## config.mk

```make
export PLATFORM = ihp-sg13g2
export DESIGN_NAME = seq_serial_gen_flat
export DESIGN_NICKNAME = d
export VERILOG_FILES = /design/src/rtl/seq_serial_gen_pkg.sv /design/src/rtl/seq_serial_gen_if.sv /design/src/rtl/seq_serial_gen.sv /design/src/flat_wrapper.sv
export SDC_FILE = /design/constraint.sdc
export NUM_CORES = 1
export LEC_CHECK = 0
export BUFFER_PORTS_ARGS = -buffer_cell sg13g2_buf_2
export CAP_MARGIN = 20
export CORE_MARGIN = 20
export CORE_UTILIZATION = 39
export CTS_CLUSTER_DIAMETER = 150
export DETAILED_ROUTE_END_ITERATION = 12
export SLEW_MARGIN = 25
export SYNTH_ARGS = -nofsm -noshare
export SYNTH_HDL_FRONTEND = slang
export SYNTH_SLANG_ARGS = --single-unit
```

## constraint.sdc

```tcl
create_clock -name clk -period 4.6 [get_ports clk]
set_input_delay 0.46 -clock clk [delete_from_list [all_inputs] [get_ports clk]]
set_output_delay 0.46 -clock clk [all_outputs]
set_load 0.005 [all_outputs]
```

## src/rtl/seq_serial_gen_pkg.sv

```systemverilog
// Shared types and helpers for the serial pattern generator.
// Optional macro SEQ_GEN_PARITY_EN adds the PARITY state encoding.
package seq_pkg;

    localparam int DEF_WIDTH = 8;
    localparam int DEF_REP_W = 4;

    typedef enum logic [1:0] {
        ST_IDLE  = 2'd0,
        ST_SHIFT = 2'd1,
        ST_DONE  = 2'd2
`ifdef SEQ_GEN_PARITY_EN
        , ST_PARITY = 2'd3
`endif
    } state_t;

    // A requested length of 0, or one larger than the pattern register, means "full width".
    function automatic int clamp_len(input int len, input int width);
        return ((len == 0) || (len > width)) ? width : len;
    endfunction

endpackage

```

## src/rtl/seq_serial_gen_if.sv

```systemverilog
// Load handshake and serial output stream of the pattern generator.
// slave: generator side; master: requester/sink side.
interface seq_serial_gen_if
    import seq_pkg::*;
#(
    parameter int WIDTH = DEF_WIDTH,
    parameter int LEN_W = $clog2(WIDTH + 1),
    parameter int REP_W = DEF_REP_W
) ();

    logic             load_valid;
    logic             load_ready;
    logic [WIDTH-1:0] load_data;
    logic [LEN_W-1:0] load_len;
    logic [REP_W-1:0] load_rep;
    logic             out_ready;
    logic             out_bit;
    logic             out_valid;
    logic             busy;
    logic             done;

    modport slave (
        input  load_valid, load_data, load_len, load_rep, out_ready,
        output load_ready, out_bit, out_valid, busy, done
    );

    modport master (
        output load_valid, load_data, load_len, load_rep, out_ready,
        input  load_ready, out_bit, out_valid, busy, done
    );

endinterface

```

## src/rtl/seq_serial_gen.sv

```systemverilog
// Serial pattern transmitter: loads a 1..WIDTH bit pattern plus repeat count,
// then streams it MSB-first with valid/ready flow control. All outputs are registered.
// Optional macro SEQ_GEN_PARITY_EN appends an even-parity bit after every pass.
module seq_serial_gen
    import seq_pkg::*;
#(
    parameter int WIDTH = DEF_WIDTH,
    parameter int LEN_W = $clog2(WIDTH + 1),
    parameter int REP_W = DEF_REP_W
) (
    input  logic            clk,
    input  logic            reset_n,
    seq_serial_gen_if.slave bus
);

    state_t           state_q, state_d;
    logic [WIDTH-1:0] pat_q, pat_d;
    logic [LEN_W-1:0] len_q, len_d;
    logic [LEN_W-1:0] idx_q, idx_d;
    logic [REP_W-1:0] rep_q, rep_d;
    logic             out_bit_q, out_bit_d;
    logic             out_valid_q, out_valid_d;
    logic             busy_q, busy_d;
    logic             done_q, done_d;
    logic             load_ready_q, load_ready_d;

    logic [LEN_W-1:0] len_c;
    logic [WIDTH-1:0] len_mask;
    logic [WIDTH-1:0] pat_shifted;
    logic             end_pass;

    assign len_c = LEN_W'(clamp_len(int'(bus.load_len), WIDTH));

    // Unused high pattern bits are cleared at load so parity only covers the live bits.
    for (genvar gi = 0; gi < WIDTH; gi++) begin : g_mask
        assign len_mask[gi] = (LEN_W'(gi) < len_c);
    end

    // Next-state, datapath and output decode; outputs derive from the next state so they register cleanly.
    always_comb begin
        state_d     = state_q;
        pat_d       = pat_q;
        len_d       = len_q;
        idx_d       = idx_q;
        rep_d       = rep_q;
        end_pass    = 1'b0;
        out_bit_d   = 1'b0;
        pat_shifted = '0;

        case (state_q)
            ST_IDLE: begin
                if (bus.load_valid) begin
                    pat_d   = bus.load_data & len_mask;
                    len_d   = len_c;
                    rep_d   = bus.load_rep;
                    idx_d   = len_c - LEN_W'(1);
                    state_d = ST_SHIFT;
                end
            end
            ST_SHIFT: begin
                if (bus.out_ready) begin
                    if (idx_q != '0) begin
                        idx_d = idx_q - LEN_W'(1);
                    end else begin
`ifdef SEQ_GEN_PARITY_EN
                        state_d = ST_PARITY;
`else
                        end_pass = 1'b1;
`endif
                    end
                end
            end
`ifdef SEQ_GEN_PARITY_EN
            ST_PARITY: begin
                if (bus.out_ready) begin
                    end_pass = 1'b1;
                end
            end
`endif
            ST_DONE: begin
                state_d = ST_IDLE;
            end
            default: begin
                state_d = ST_IDLE;
            end
        endcase

        // Pass boundary: restart the pattern without a bubble, or finish.
        if (end_pass) begin
            if (rep_q != '0) begin
                rep_d   = rep_q - REP_W'(1);
                idx_d   = len_q - LEN_W'(1);
                state_d = ST_SHIFT;
            end else begin
                state_d = ST_DONE;
            end
        end

        pat_shifted = pat_d >> idx_d;
        if (state_d == ST_SHIFT) begin
            out_bit_d = pat_shifted[0];
        end
`ifdef SEQ_GEN_PARITY_EN
        if (state_d == ST_PARITY) begin
            out_bit_d = ^pat_d;
        end
        out_valid_d  = (state_d == ST_SHIFT) || (state_d == ST_PARITY);
`else
        out_valid_d  = (state_d == ST_SHIFT);
`endif
        busy_d       = (state_d != ST_IDLE);
        done_d       = (state_d == ST_DONE);
        load_ready_d = (state_d == ST_IDLE);
    end

    // State and registered outputs; reset aborts any stream with no done pulse.
    always_ff @(posedge clk) begin
        if (!reset_n) begin
            state_q      <= ST_IDLE;
            pat_q        <= '0;
            len_q        <= '0;
            idx_q        <= '0;
            rep_q        <= '0;
            out_bit_q    <= 1'b0;
            out_valid_q  <= 1'b0;
            busy_q       <= 1'b0;
            done_q       <= 1'b0;
            load_ready_q <= 1'b1;
        end else begin
            state_q      <= state_d;
            pat_q        <= pat_d;
            len_q        <= len_d;
            idx_q        <= idx_d;
            rep_q        <= rep_d;
            out_bit_q    <= out_bit_d;
            out_valid_q  <= out_valid_d;
            busy_q       <= busy_d;
            done_q       <= done_d;
            load_ready_q <= load_ready_d;
        end
    end

    assign bus.out_bit    = out_bit_q;
    assign bus.out_valid  = out_valid_q;
    assign bus.busy       = busy_q;
    assign bus.done       = done_q;
    assign bus.load_ready = load_ready_q;

endmodule

```

## src/flat_wrapper.sv

```systemverilog
// flat-port wrapper written by rule: the top's interface ports become plain ports
module seq_serial_gen_flat import seq_pkg::*;
#(
    parameter int WIDTH = DEF_WIDTH,
    parameter int LEN_W = $clog2(WIDTH + 1),
    parameter int REP_W = DEF_REP_W
)
  (clk, reset_n, bus_load_valid, bus_load_data, bus_load_len, bus_load_rep, bus_out_ready, bus_load_ready, bus_out_bit, bus_out_valid, bus_busy, bus_done);
  seq_serial_gen_if #(.WIDTH(WIDTH), .LEN_W(LEN_W), .REP_W(REP_W)) bus_i ();
  input  logic clk;
  input  logic reset_n;
  input wire logic [$bits(bus_i.load_valid)-1:0] bus_load_valid;
  input wire logic [$bits(bus_i.load_data)-1:0] bus_load_data;
  input wire logic [$bits(bus_i.load_len)-1:0] bus_load_len;
  input wire logic [$bits(bus_i.load_rep)-1:0] bus_load_rep;
  input wire logic [$bits(bus_i.out_ready)-1:0] bus_out_ready;
  output wire logic [$bits(bus_i.load_ready)-1:0] bus_load_ready;
  output wire logic [$bits(bus_i.out_bit)-1:0] bus_out_bit;
  output wire logic [$bits(bus_i.out_valid)-1:0] bus_out_valid;
  output wire logic [$bits(bus_i.busy)-1:0] bus_busy;
  output wire logic [$bits(bus_i.done)-1:0] bus_done;
  assign bus_i.load_valid = bus_load_valid;
  assign bus_i.load_data = bus_load_data;
  assign bus_i.load_len = bus_load_len;
  assign bus_i.load_rep = bus_load_rep;
  assign bus_i.out_ready = bus_out_ready;
  assign bus_load_ready = bus_i.load_ready;
  assign bus_out_bit = bus_i.out_bit;
  assign bus_out_valid = bus_i.out_valid;
  assign bus_busy = bus_i.busy;
  assign bus_done = bus_i.done;
  seq_serial_gen #(.WIDTH(WIDTH), .LEN_W(LEN_W), .REP_W(REP_W)) u_core (.clk(clk), .reset_n(reset_n), .bus(bus_i));
endmodule
```

* Word level (Yosys, flattened, before mapping)
Index checks and enable logic that the tools add are counted.
W data, S select, Z words.
** Word-level totals
- Output and inout port bits :: 5
- Input bits :: 20
- Register bits after elaboration :: 27
** Operators by class
- Equal/unequal tests :: 3
- Add/sub/neg operators :: 4
- Multiplexer cells :: 20
- Reductions and logical operators :: 9
- Magnitude comparators :: 9
- Shift operators :: 1
- Bitwise logic cells :: 1
** Operator list (number)
- $mux W4 :: 10
- $lt A3 B4 Y1 const A :: 4
- $mux W8 :: 2
- $sub A4 B1 Y4 const B :: 4
- $and A8 B8 Y8 :: 1
- $lt A1 B4 Y1 const A :: 2
- $lt A2 B4 Y1 const A :: 2
- $pmux W4 S2 :: 1
- $reduce_bool A4 Y1 :: 2
- $shr A8 B4 Y1 :: 1
- $mux W2 :: 3
- $eq A2 B1 Y1 const B :: 2
- $gt A4 B4 Y1 const B :: 1
- $logic_not A2 Y1 :: 2
- $logic_not A4 Y1 :: 1
- $pmux W2 S2 :: 1
- $reduce_and A2 Y1 :: 2
- $mux W1 :: 3
- $eq A2 B2 Y1 const B :: 1
- $reduce_bool A2 Y1 :: 1
- $logic_or A1 B1 Y1 :: 1

* Longest topological paths before layout
Gate-level depths: netlist (run 1).
- Word-level depth :: 9
- Gate-level depth with buffers :: 8

* Worst setup path before layout (run 1)
OpenSTA, ideal clock, no wires.
- Path type :: input port to flip-flop
- From :: in bus_out_ready
- To :: reg u_core.out_bit_q, in the netlist u_core.bus.out_bit
- Cell stages on the path :: 7
- Path slack :: 2.883 ns
- Arrival time :: 1.600 ns
- Required time :: 4.483 ns
- Buffers on the path :: 0
- Cells stage by stage :: nand2b_2 -> nor4_2 -> nand2b_2 -> o21ai_1 -> mux2_1 -> mux4_1 -> and3_1
** On the way
- Cells in the longest elaborated chain, start to end :: 5
- Elaborated cells on any way between the ends :: 10
- Those cells by class :: 1 x eq/ne; 1 x shift; 7 x mux; 1 x reduce/logical
** RTL lines
- start, declared :: RTL line flat_wrapper.sv:16 : input wire logic [$bits(bus_i.out_ready)-1:0] bus_out_ready;
- $mux W4 / $mux W1 (equally long branches) :: RTL line seq_serial_gen.sv:61 : if (bus.out_ready) begin
- $pmux W4 S2 / $mux W1 (equally long branches) :: RTL line seq_serial_gen.sv:50 : case (state_q)
- $mux W4 / $mux W2 (equally long branches) :: RTL line seq_serial_gen.sv:90, seq_serial_gen.sv:89
- $mux W4 / $eq A2 B1 Y1 (equally long branches) :: RTL line seq_serial_gen.sv:89, seq_serial_gen.sv:100
- $shr A8 B4 Y1 / $reduce_and A2 Y1 (equally long branches)
- end signal, assigned :: RTL line seq_serial_gen.sv:135 : out_bit_q <= out_bit_d;
- end, declared :: RTL line seq_serial_gen.sv:21 : logic out_bit_q, out_bit_d;
Parallel ways exist; a longest one is shown, timed or not.
A chain may end at the register's enable or synchronous reset.

* Worst setup path in the final report (run 1)
Same ends and word-level chain as after synthesis.

==> results.py, run 1 <==
metrics = {
    "outcome": {
        "status": "finished clean",
    },
    "clocking": {
        "clkLatencyLatePin_ps": 200,
        "cts_tree": "built",
        "post-cts-setup-buffers": 0,
        "clk_path_buf_depth": 2,
        "cts_sinks": 25,
        "ctsRootBufferMaster": "buf_4",
        "cts-resized-gates": 0,
        "cts_buffers": 5,
        "cts_hold_buf": 0,
        "clk_pin_slew_ps": 50,
        "htreeDepth": 2,
    },
    "floorplan": {
        "taps": 0,
        "num_rows": 20,
        "dieArea_um2": 14640,
        "die-width_um": 121.0,
        "ios": 25,
        "core_um2": 6096,
        "die_y_um": 121.0,
        "start_util_pct": 41.96,
    },
    "timing": {
        "fin_crit_ps": 1766,
        "setup_violations": 0,
        "rsz0062_at_grt": "false",
        "fin_crit_sh_pct": 38.40,
        "drv_fanout": 0,
        "whs_ps": 340.6,
        "max_slew.worst_pin.slew_ps": 322.1,
        "tns_ps": 0,
        "fin_skew_ps": 4.082,
        "maxSlewHeadroom_pct": 87.16,
        "finalHoldViolCount": 0,
        "fmax_ghz": 0.5661,
        "slew_viol_final": 0,
    },
    "synth": {
        "synth_area_leaders": "dfrbpq_1, o21ai_1, mux2_1",
        "synth_seq_cells": 25,
        "yosysTopAreaCellShare_pct": 47.87,
        "synth_area_um2": 2558,
        "synth_mux_area_share_pct": 6.454,
        "synth_comb_area_leader": "simple AND/OR/NAND/NOR gates",
        "yosysUniqueCellTypes": 26,
        "synth_compound_area_share_pct": 12.98,
        "yosysTopAreaCell": "dfrbpq_1",
        "synth_cells": 161,
        "yosysWarnings": 1,
        "syn_avg_cell_area_um2": 15.89,
        "synthXorXnorAreaFrac_pct": 2.837,
        "yosysSeqAreaShare_pct": 47.87,
        "synth_simple_gate_area_share_pct": 26.03,
    },
    "detailed_routing": {
        "drc_errors": 0,
        "vias": 1183,
        "vias_per_cell": 5.402,
        "antenna_left": 0,
        "routed_wl_um": 4738,
        "first_pass_iters": 4,
        "drt_iter0_drc": 49,
        "routedWlPerCell_um": 21.63,
    },
    "placement": {
        "dp_hpwl_um": 3859,
        "place.gp.congestion": 0.5083,
        "io_buffers": 24,
    },
    "final_layout": {
        "fin_nets": 238,
        "area_delta_synth_final_pct": 19.08,
        "num-fill-cells": 366,
        "utilization_pct": 49.97,
        "seqCellArea_um2": 1225,
        "layout_common_cells": "dfrbpq_1, tiehi, buf_2, nor2_1",
        "multi_input_area_um2": 1236,
        "antenna_cells": 0,
        "drive_gt1_share_pct": 15.07,
    },
    "global_routing": {
        "antenna_found_initial": 0,
        "track_usage_pct": 4.697,
        "grt-ovfl-total": 0,
        "grt_pass1_vias": 1278,
        "grt_pass1_wl_um": 7444,
        "grt_max_degree": 9,
    },
    "pwr": {
        "seq_power_share_pct": 66.0,
        "power_switching_w": 0.00009196,
        "p_int_w": 0.0003891,
        "p_sw_share_pct": 19.11,
        "vdd_drop_max_uv": 530.9,
        "clock_power_share_pct": 18.9,
        "p_leak_nw": 202.2,
        "pwr-share-comb_pct": 15.2,
        "power_density_nw_per_um2": 158.0,
    },
    "critical_path": {
        "reg2reg_to": "u_core.bus.out_bit$_SDFF_PP0_",
        "cp-endpoint": "u_core.bus.out_bit$_SDFF_PP0_",
        "rrSetupSlack_ps": 2900,
        "cp.arrival_ps": 1850,
        "crit_fanout": 7,
        "critPathLaunchType": "input port",
        "timing.rr.start": "u_core.bus.done$_SDFF_PN0_",
        "crit_required_ps": 4690,
        "crit_start": "bus_out_ready",
        "end_kind": "flop",
        "path_class": "input port to flop",
        "r2r_cells": 7,
    },
    "job": {
        "maxCapViolations": 0,
    },
    "min_path": {
        "hold_path.class": "flop to flop",
    },
}
## final cells by class
| type | count | share of cell area, % |
|---|---|---|
| Clock buffer | 5 | 2.382 |
| Clock inverter | 3 | 0.5360 |
| Inverter | 10 | 1.787 |
| Multi-Input combinational cell | 121 | 40.56 |
| Sequential cell | 25 | 40.20 |
| Tie cell | 25 | 5.956 |
| Timing Repair Buffer | 30 | 8.577 |
## sequential cells by signal (all words and copies together) (netlist names)
| register | count |
|---|---|
| u_core.bus.out_bit | 1 |
| u_core.bus.busy | 1 |
| u_core.pat_q | 8 |
| u_core.len_q | 4 |
| u_core.state_q | 1 |
| u_core.idx_q | 4 |
| u_core.bus.done | 1 |
| u_core.rep_q | 4 |
| u_core.bus.load_ready | 1 |
## power groups by stage
stage	Combinational, W	Clock [W]	Sequential, W
after floorplan	0.0000524	0	0.000320
after global placement	0.0000715	0	0.000321
after detailed placement	0.0000729	0	0.000321
after CTS	0.0000732	0.0000948	0.000317
after global routing	0.0000812	0.000101	0.000318
final	0.0000730	0.0000908	0.000317
## critical path, cell delays in order
cell and delay [ps]:
buf_2 60, nand2b_2 90, nor4_2 310, nand2b_2 130, o21ai_1 300, mux2_1 230, mux4_1 190, and3_1 80
## cell usage after synthesis
master / n
nor2_1: 17
mux2_1: 7
xor2_1: 2
nand3_1: 4
or2_1: 2
xnor2_1: 3
nand2b_2: 3
nor3_1: 8
dfrbpq_1: 25
o21ai_1: 15
buf_1: 3
nor4_2: 1
or3_1: 1
a221oi_1: 4
and2_1: 11
mux4_1: 1
nand2_1: 15
a22oi_1: 2
a21o_1: 2
tiehi: 1
buf_4: 1
a21oi_1: 10
inv_1: 10
nand2b_1: 7
and3_1: 3
nor2b_1: 3
## logic make-up after synthesis
| kind of cell | Yosys count |
|---|---|
| flip-flops | 25 |
| AO/OA/AOI/OAI | 33 |
| multiplexers | 8 |
| other | 1 |
| XOR/XNOR | 5 |
| buffers and inverters | 14 |
| AND/OR/NAND/NOR | 75 |
## layer usage
metal	up-vias	GRT usage (%)	routed length (um)
Metal2	512	11.21	2457
Metal3	12	7.956	2209
Metal1	659	-	-
Metal5	-	0	0
Metal4	0	0	70
## through the flow
step | power, W | cell area, um2 | cells | setup WS, ps
floorplan | 0.0003721 | 2732 | 185 | 2883
detailed placement | 0.0003943 | 2957 | 211 | 2636
CTS | 0.0004852 | 3046 | 219 | 2846
global placement | 0.0003924 | 2957 | 211 | 2699
global route | 0.0005005 | 3046 | 219 | 2698
finish | 0.0004812 | 3046 | 219 | 2834
## worst min path at each step
| stage | start | to | slack [ps] | cells after the start |
|---|---|---|---|---|
| 2_1_floorplan | u_core.rep_q[3]$_SDFF_PN0_ | u_core.rep_q[3]$_SDFF_PN0_ | 290 | 2 |
| 4_1_cts | u_core.len_q[2]$_SDFFE_PN0P_ | u_core.len_q[2]$_SDFFE_PN0P_ | 340 | 2 |
| 3_3_place_gp | u_core.rep_q[3]$_SDFF_PN0_ | u_core.rep_q[3]$_SDFF_PN0_ | 310 | 2 |
| 5_1_grt | u_core.len_q[2]$_SDFFE_PN0P_ | u_core.len_q[2]$_SDFFE_PN0P_ | 360 | 2 |
| 6_report | u_core.len_q[2]$_SDFFE_PN0P_ | u_core.len_q[2]$_SDFFE_PN0P_ | 340 | 2 |
| 3_5_place_dp | u_core.len_q[2]$_SDFFE_PN0P_ | u_core.len_q[2]$_SDFFE_PN0P_ | 330 | 2 |
Note: power is estimated with default switching activity, not from simulation.
==> run 2, diff against run 1 <==
- clock period: 4.6 -> 1.7 ns (I/O delays scaled with it)
==> results.py, run 2 (synthesized netlist as in run 1, its figures left out) <==
metrics = {
    "outcome": {
        "status": "finished clean",
    },
    "final_layout": {
        "area_delta_synth_final_pct": 19.36,
        "num-fill-cells": 371,
        "layout_common_cells": "dfrbpq_1, tiehi, buf_2, nor2_1",
        "utilization_pct": 50.09,
        "largest_reg_flops": 8,
        "drive_gt1_share_pct": 15.00,
        "max_flop_register": "u_core.pat_q",
        "fin_nets": 239,
        "antenna_cells": 0,
    },
    "timing": {
        "max_slew.worst_pin.slew_ps": 323.0,
        "fin_crit_sh_pct": 90.88,
        "tns_ps": 0,
        "finalHoldViolCount": 0,
        "slew_viol_final": 0,
        "rsz0062_at_grt": "false",
        "whs_ps": 147.2,
        "maxSlewHeadroom_pct": 87.12,
        "fmax_ghz": 0.6473,
        "setup_violations": 0,
        "fin_skew_ps": 2.655,
        "drv_fanout": 0,
        "fin_crit_ps": 1545,
    },
    "clocking": {
        "cts_sinks": 25,
        "cts_buffers": 5,
        "cts-resized-gates": 0,
        "cts_hold_buf": 0,
        "clk_path_buf_depth": 2,
        "clk_pin_slew_ps": 50,
        "clkLatencyLatePin_ps": 190,
        "ctsRootBufferMaster": "buf_4",
        "htreeDepth": 2,
        "post-cts-setup-buffers": 0,
        "cts_tree": "built",
    },
    "critical_path": {
        "crit_fanout": 5,
        "rrSetupSlack_ps": 160,
        "path_buf_inv": 0,
        "cpLargestDelayFamily": "simple AND/OR/NAND/NOR gates",
        "reg2reg_to": "u_core.bus.out_bit$_SDFF_PP0_",
        "r2r_cells": 7,
        "timing.rr.start": "u_core.idx_q[0]$_SDFF_PN0_",
        "path_cells": "nand2b_2 -> nor4_2 -> nand2b_2 -> o21ai_1 -> mux2_1 -> mux4_1 -> and3_1",
        "end_kind": "flop",
        "cp.arrival_ps": 1630,
        "path_class": "flop to flop",
        "crit_slowest_cell": "o21ai_1",
        "crit_required_ps": 1780,
        "slowest_delay_ps": 290,
        "crit_top_cell": "nand2b_2",
        "critPathLaunchType": "flop",
    },
    "detailed_routing": {
        "drc_errors": 0,
        "routed_wl_um": 4544,
        "antenna_left": 0,
        "routedWlPerCell_um": 20.65,
        "drt_iter0_drc": 42,
        "vias": 1173,
        "drt-metal2-wl_um": 2313,
        "wl_metal3_um": 2120,
        "vias_per_cell": 5.332,
        "wl_metal4_um": 111,
        "first_pass_iters": 4,
    },
    "min_path": {
        "hold_depth": 3,
        "worstHoldStart": "bus_load_rep[1]",
        "hold_path.class": "input port to flop",
        "min_to": "u_core.rep_q[1]$_SDFF_PN0_",
    },
    "global_routing": {
        "grt_max_degree": 9,
        "grt_pass1_wl_um": 7315,
        "track_usage_pct": 4.640,
        "grt-ovfl-total": 0,
        "grt_pass1_vias": 1242,
        "antenna_found_initial": 0,
    },
    "job": {
        "maxCapViolations": 0,
    },
    "placement": {
        "place.gp.congestion": 0.5090,
        "io_buffers": 24,
        "dp_hpwl_um": 3790,
    },
    "pwr": {
        "power_density_nw_per_um2": 423.2,
        "p_leak_nw": 200.3,
        "vdd_drop_max_uv": 5485,
    },
    "floorplan": {
        "taps": 0,
        "ios": 25,
        "start_util_pct": 41.96,
        "core_um2": 6096,
        "dieArea_um2": 14640,
        "die-width_um": 121.0,
        "die_y_um": 121.0,
        "num_rows": 20,
    },
}
-- run 2: changes by cell type in the layout (fill, tap and decap cells not counted) --
cell and delta:
buf_1 +1
-- run 2: metal layers --
layer	vias to the layer above	part of all wire [%]	GRT usage [%]
Metal5	-	0	0
Metal4	0	2.4	0
Metal3	14	47	7.756
Metal2	501	51	11.21
Metal1	658	-	-
-- run 2: metrics by stage --
stage / std cells / power [W] / setup slack, ps / area (um2)
2_1_floorplan: 185 / 0.001007 / 208.2 / 2732
3_3_place_gp: 212 / 0.001062 / 255.9 / 2965
3_5_place_dp: 212 / 0.001066 / 171.5 / 2965
4_1_cts: 220 / 0.001304 / 149.9 / 3054
5_1_grt: 220 / 0.001355 / 45.03 / 3054
6_report: 220 / 0.001292 / 155.0 / 3054
-- run 2: how the worst max path moves through the flow --
stage | endpoint | startpoint | cells after the start | slack (ps)
after floorplan | u_core.bus.out_bit$_SDFF_PP0_ | u_core.idx_q[0]$_SDFF_PN0_ | 7 | 210
after global placement | u_core.bus.out_bit$_SDFF_PP0_ | bus_out_ready | 8 | 260
after detailed placement | u_core.bus.out_bit$_SDFF_PP0_ | u_core.bus.done$_SDFF_PN0_ | 7 | 170
after CTS | u_core.bus.out_bit$_SDFF_PP0_ | u_core.bus.done$_SDFF_PN0_ | 7 | 150
after global routing | u_core.bus.out_bit$_SDFF_PP0_ | u_core.bus.done$_SDFF_PN0_ | 7 | 50
final | u_core.bus.out_bit$_SDFF_PP0_ | u_core.idx_q[0]$_SDFF_PN0_ | 7 | 160
-- run 2: worst register-to-register path: cells and delay by family (launching register included) --
family | cells | stage delay, ps
and+or+nand+nor | 4 | 540
DFF | 1 | 190
AOI/OAI and AO/OA | 1 | 290
muxes | 2 | 420
-- run 2: area by class of cell --
cell class	instances	area, um2	area share (%)
multi-input cells	121	1236	40.46
flip-flops and latches	25	1225	40.11
repair buffers	31	268.5	8.794
tie cells	25	181.4	5.942
clock buffers	5	72.58	2.377
inverters	10	54.43	1.783
clock inverters	3	16.33	0.5348
-- run 2: power by group --
group	internal [W]	total [W]	switching (W)
registers	0.000842	0.000859	0.0000173
clock network	0.000114	0.000236	0.000122
logic	0.0000980	0.000197	0.0000990
==> run 3, diff against run 2 <==
==> constraint.sdc (replaced) <==
create_clock -name clk -period 1.7 [get_ports clk]
set_input_delay 0.255 -clock clk [delete_from_list [all_inputs] [get_ports clk]]
set_output_delay 0.255 -clock clk [all_outputs]
set_load 0.005 [all_outputs]
==> results.py, run 3 (synthesized netlist as in run 1, its figures left out) <==
metrics = {
    "outcome": {
        "status": "finished clean",
    },
    "pwr": {
        "power_density_nw_per_um2": 424.2,
        "clock_power_share_pct": 18.7,
        "vdd_drop_max_uv": 6293,
        "pwr-share-comb_pct": 15.3,
        "p_sw_share_pct": 18.90,
        "p_int_w": 0.001055,
        "p_leak_nw": 195.1,
        "power_switching_w": 0.0002461,
        "seq_power_share_pct": 66.0,
        "power.total_w": 0.001302,
    },
    "critical_path": {
        "path_class": "flop to flop",
        "crit_fanout": 5,
        "end_kind": "flop",
        "cp.arrival_ps": 1630,
        "critPathLaunchType": "flop",
        "crit_required_ps": 1780,
    },
    "detailed_routing": {
        "routed_wl_um": 4682,
        "first_pass_iters": 6,
        "vias": 1209,
        "drc_errors": 0,
        "vias_per_cell": 5.471,
        "drt_iter0_drc": 44,
        "routedWlPerCell_um": 21.19,
        "antenna_left": 0,
    },
    "timing": {
        "whs_ps": 227.0,
        "fin_crit_ps": 1549,
        "slew_viol_final": 0,
        "tns_ps": 0,
        "rsz0062_at_grt": "false",
        "max_slew.worst_pin.slew_ps": 314.8,
        "finalHoldViolCount": 0,
        "drv_fanout": 0,
        "setup_violations": 0,
        "maxSlewHeadroom_pct": 87.44,
        "fmax_ghz": 0.6456,
        "fin_skew_ps": 3.967,
        "fin_crit_sh_pct": 91.11,
    },
    "placement": {
        "io_buffers": 24,
        "dp_hpwl_um": 3887,
        "place_area_um2": 2979,
        "numPlacedInstances": 213,
        "place.gp.congestion": 0.5076,
    },
    "floorplan": {
        "die-width_um": 121.0,
        "num_rows": 20,
        "taps": 0,
        "ios": 25,
        "dieArea_um2": 14640,
        "core_um2": 6096,
        "die_y_um": 121.0,
        "start_util_pct": 41.96,
    },
    "clocking": {
        "clkLatencyLatePin_ps": 200,
        "clk_path_buf_depth": 2,
        "cts_tree": "built",
        "cts_sinks": 25,
        "ctsRootBufferMaster": "buf_4",
        "clk_pin_slew_ps": 50,
        "cts_hold_buf": 0,
        "htreeDepth": 2,
        "post-cts-setup-buffers": 0,
        "cts_buffers": 5,
        "cts-resized-gates": 0,
    },
    "global_routing": {
        "grt_pass1_vias": 1272,
        "grt-ovfl-total": 0,
        "track_usage_pct": 4.840,
        "grt_pass1_wl_um": 7740,
        "grt_max_degree": 9,
        "antenna_found_initial": 0,
    },
    "min_path": {
        "hold_path.class": "input port to flop",
    },
    "final_layout": {
        "max_flop_register": "u_core.pat_q",
        "drive_gt1_share_pct": 15.38,
        "largest_reg_flops": 8,
        "fin_nets": 240,
        "antenna_cells": 0,
        "layout_common_cells": "dfrbpq_1, tiehi, buf_2, nor2_1",
        "num-fill-cells": 397,
        "multi_input_area_um2": 1236,
        "stdcell_count": 221,
        "seqCellArea_um2": 1225,
        "fin_area_um2": 3068,
        "area_delta_synth_final_pct": 19.93,
    },
    "job": {
        "maxCapViolations": 0,
    },
}
run 3: cell count changes in the layout (fill, tap and decap cells not counted), sizes merged:
| cell | before | now |
|---|---|---|
| buf | 36 | 37 |
run 3: final cells by class:
type / count / share of cell area [%]
tie: 25 / 5.914
clock inverter: 3 / 0.5322
sequential: 25 / 39.92
inverter: 10 / 1.774
multi-input combinational: 121 / 40.27
clock buffer: 5 / 2.365
timing repair buffer: 32 / 9.225
run 3: worst paths after layout:
check / start / end / slack [ps] / cells after the start
hold / removal: bus_load_rep[1] / u_core.rep_q[1]$_SDFF_PN0_ / 230 / 3
setup / recovery: u_core.rep_q[0]$_SDFF_PN0_ / u_core.bus.out_bit$_SDFF_PP0_ / 150 / 7
hold reg to reg: u_core.rep_q[3]$_SDFF_PN0_ / u_core.rep_q[3]$_SDFF_PN0_ / 330 / 2
setup reg to reg: u_core.rep_q[0]$_SDFF_PN0_ / u_core.bus.out_bit$_SDFF_PP0_ / 150 / 7
run 3: metrics by stage:
step	util, %	worst slack [ps]
floorplan	-	188.2
global placement	48.87	174.4
detailed placement	48.87	83.66
CTS	50.33	150.2
global route	50.33	1.790
finish	50.33	151.2
run 3: routing by layer:
| metal | up-vias | track usage (%) | wire length (um) |
|---|---|---|---|
| Metal1 | 660 | - | - |
| Metal2 | 526 | 11.94 | 2378 |
| Metal5 | - | 0 | 0 |
| Metal4 | 0 | 0 | 144 |
| Metal3 | 23 | 7.906 | 2159 |
run 3: power groups by stage:
stage / clock network (W) / logic (W) / registers, W
global placement: 0 / 0.000196 / 0.000869
finish: 0.000243 / 0.000199 / 0.000859
global route: 0.000277 / 0.000224 / 0.000861
CTS: 0.000251 / 0.000201 / 0.000859
detailed placement: 0 / 0.000200 / 0.000870
floorplan: 0 / 0.000142 / 0.000865
run 3: worst max-delay path: stages, from the launching register on:
cell and delay [ps]:
dfrbpq_1 210, nor3_1 190, nor2b_1 240, nand2b_2 160, o21ai_1 170, mux2_1 190, mux4_1 150, and3_1 110
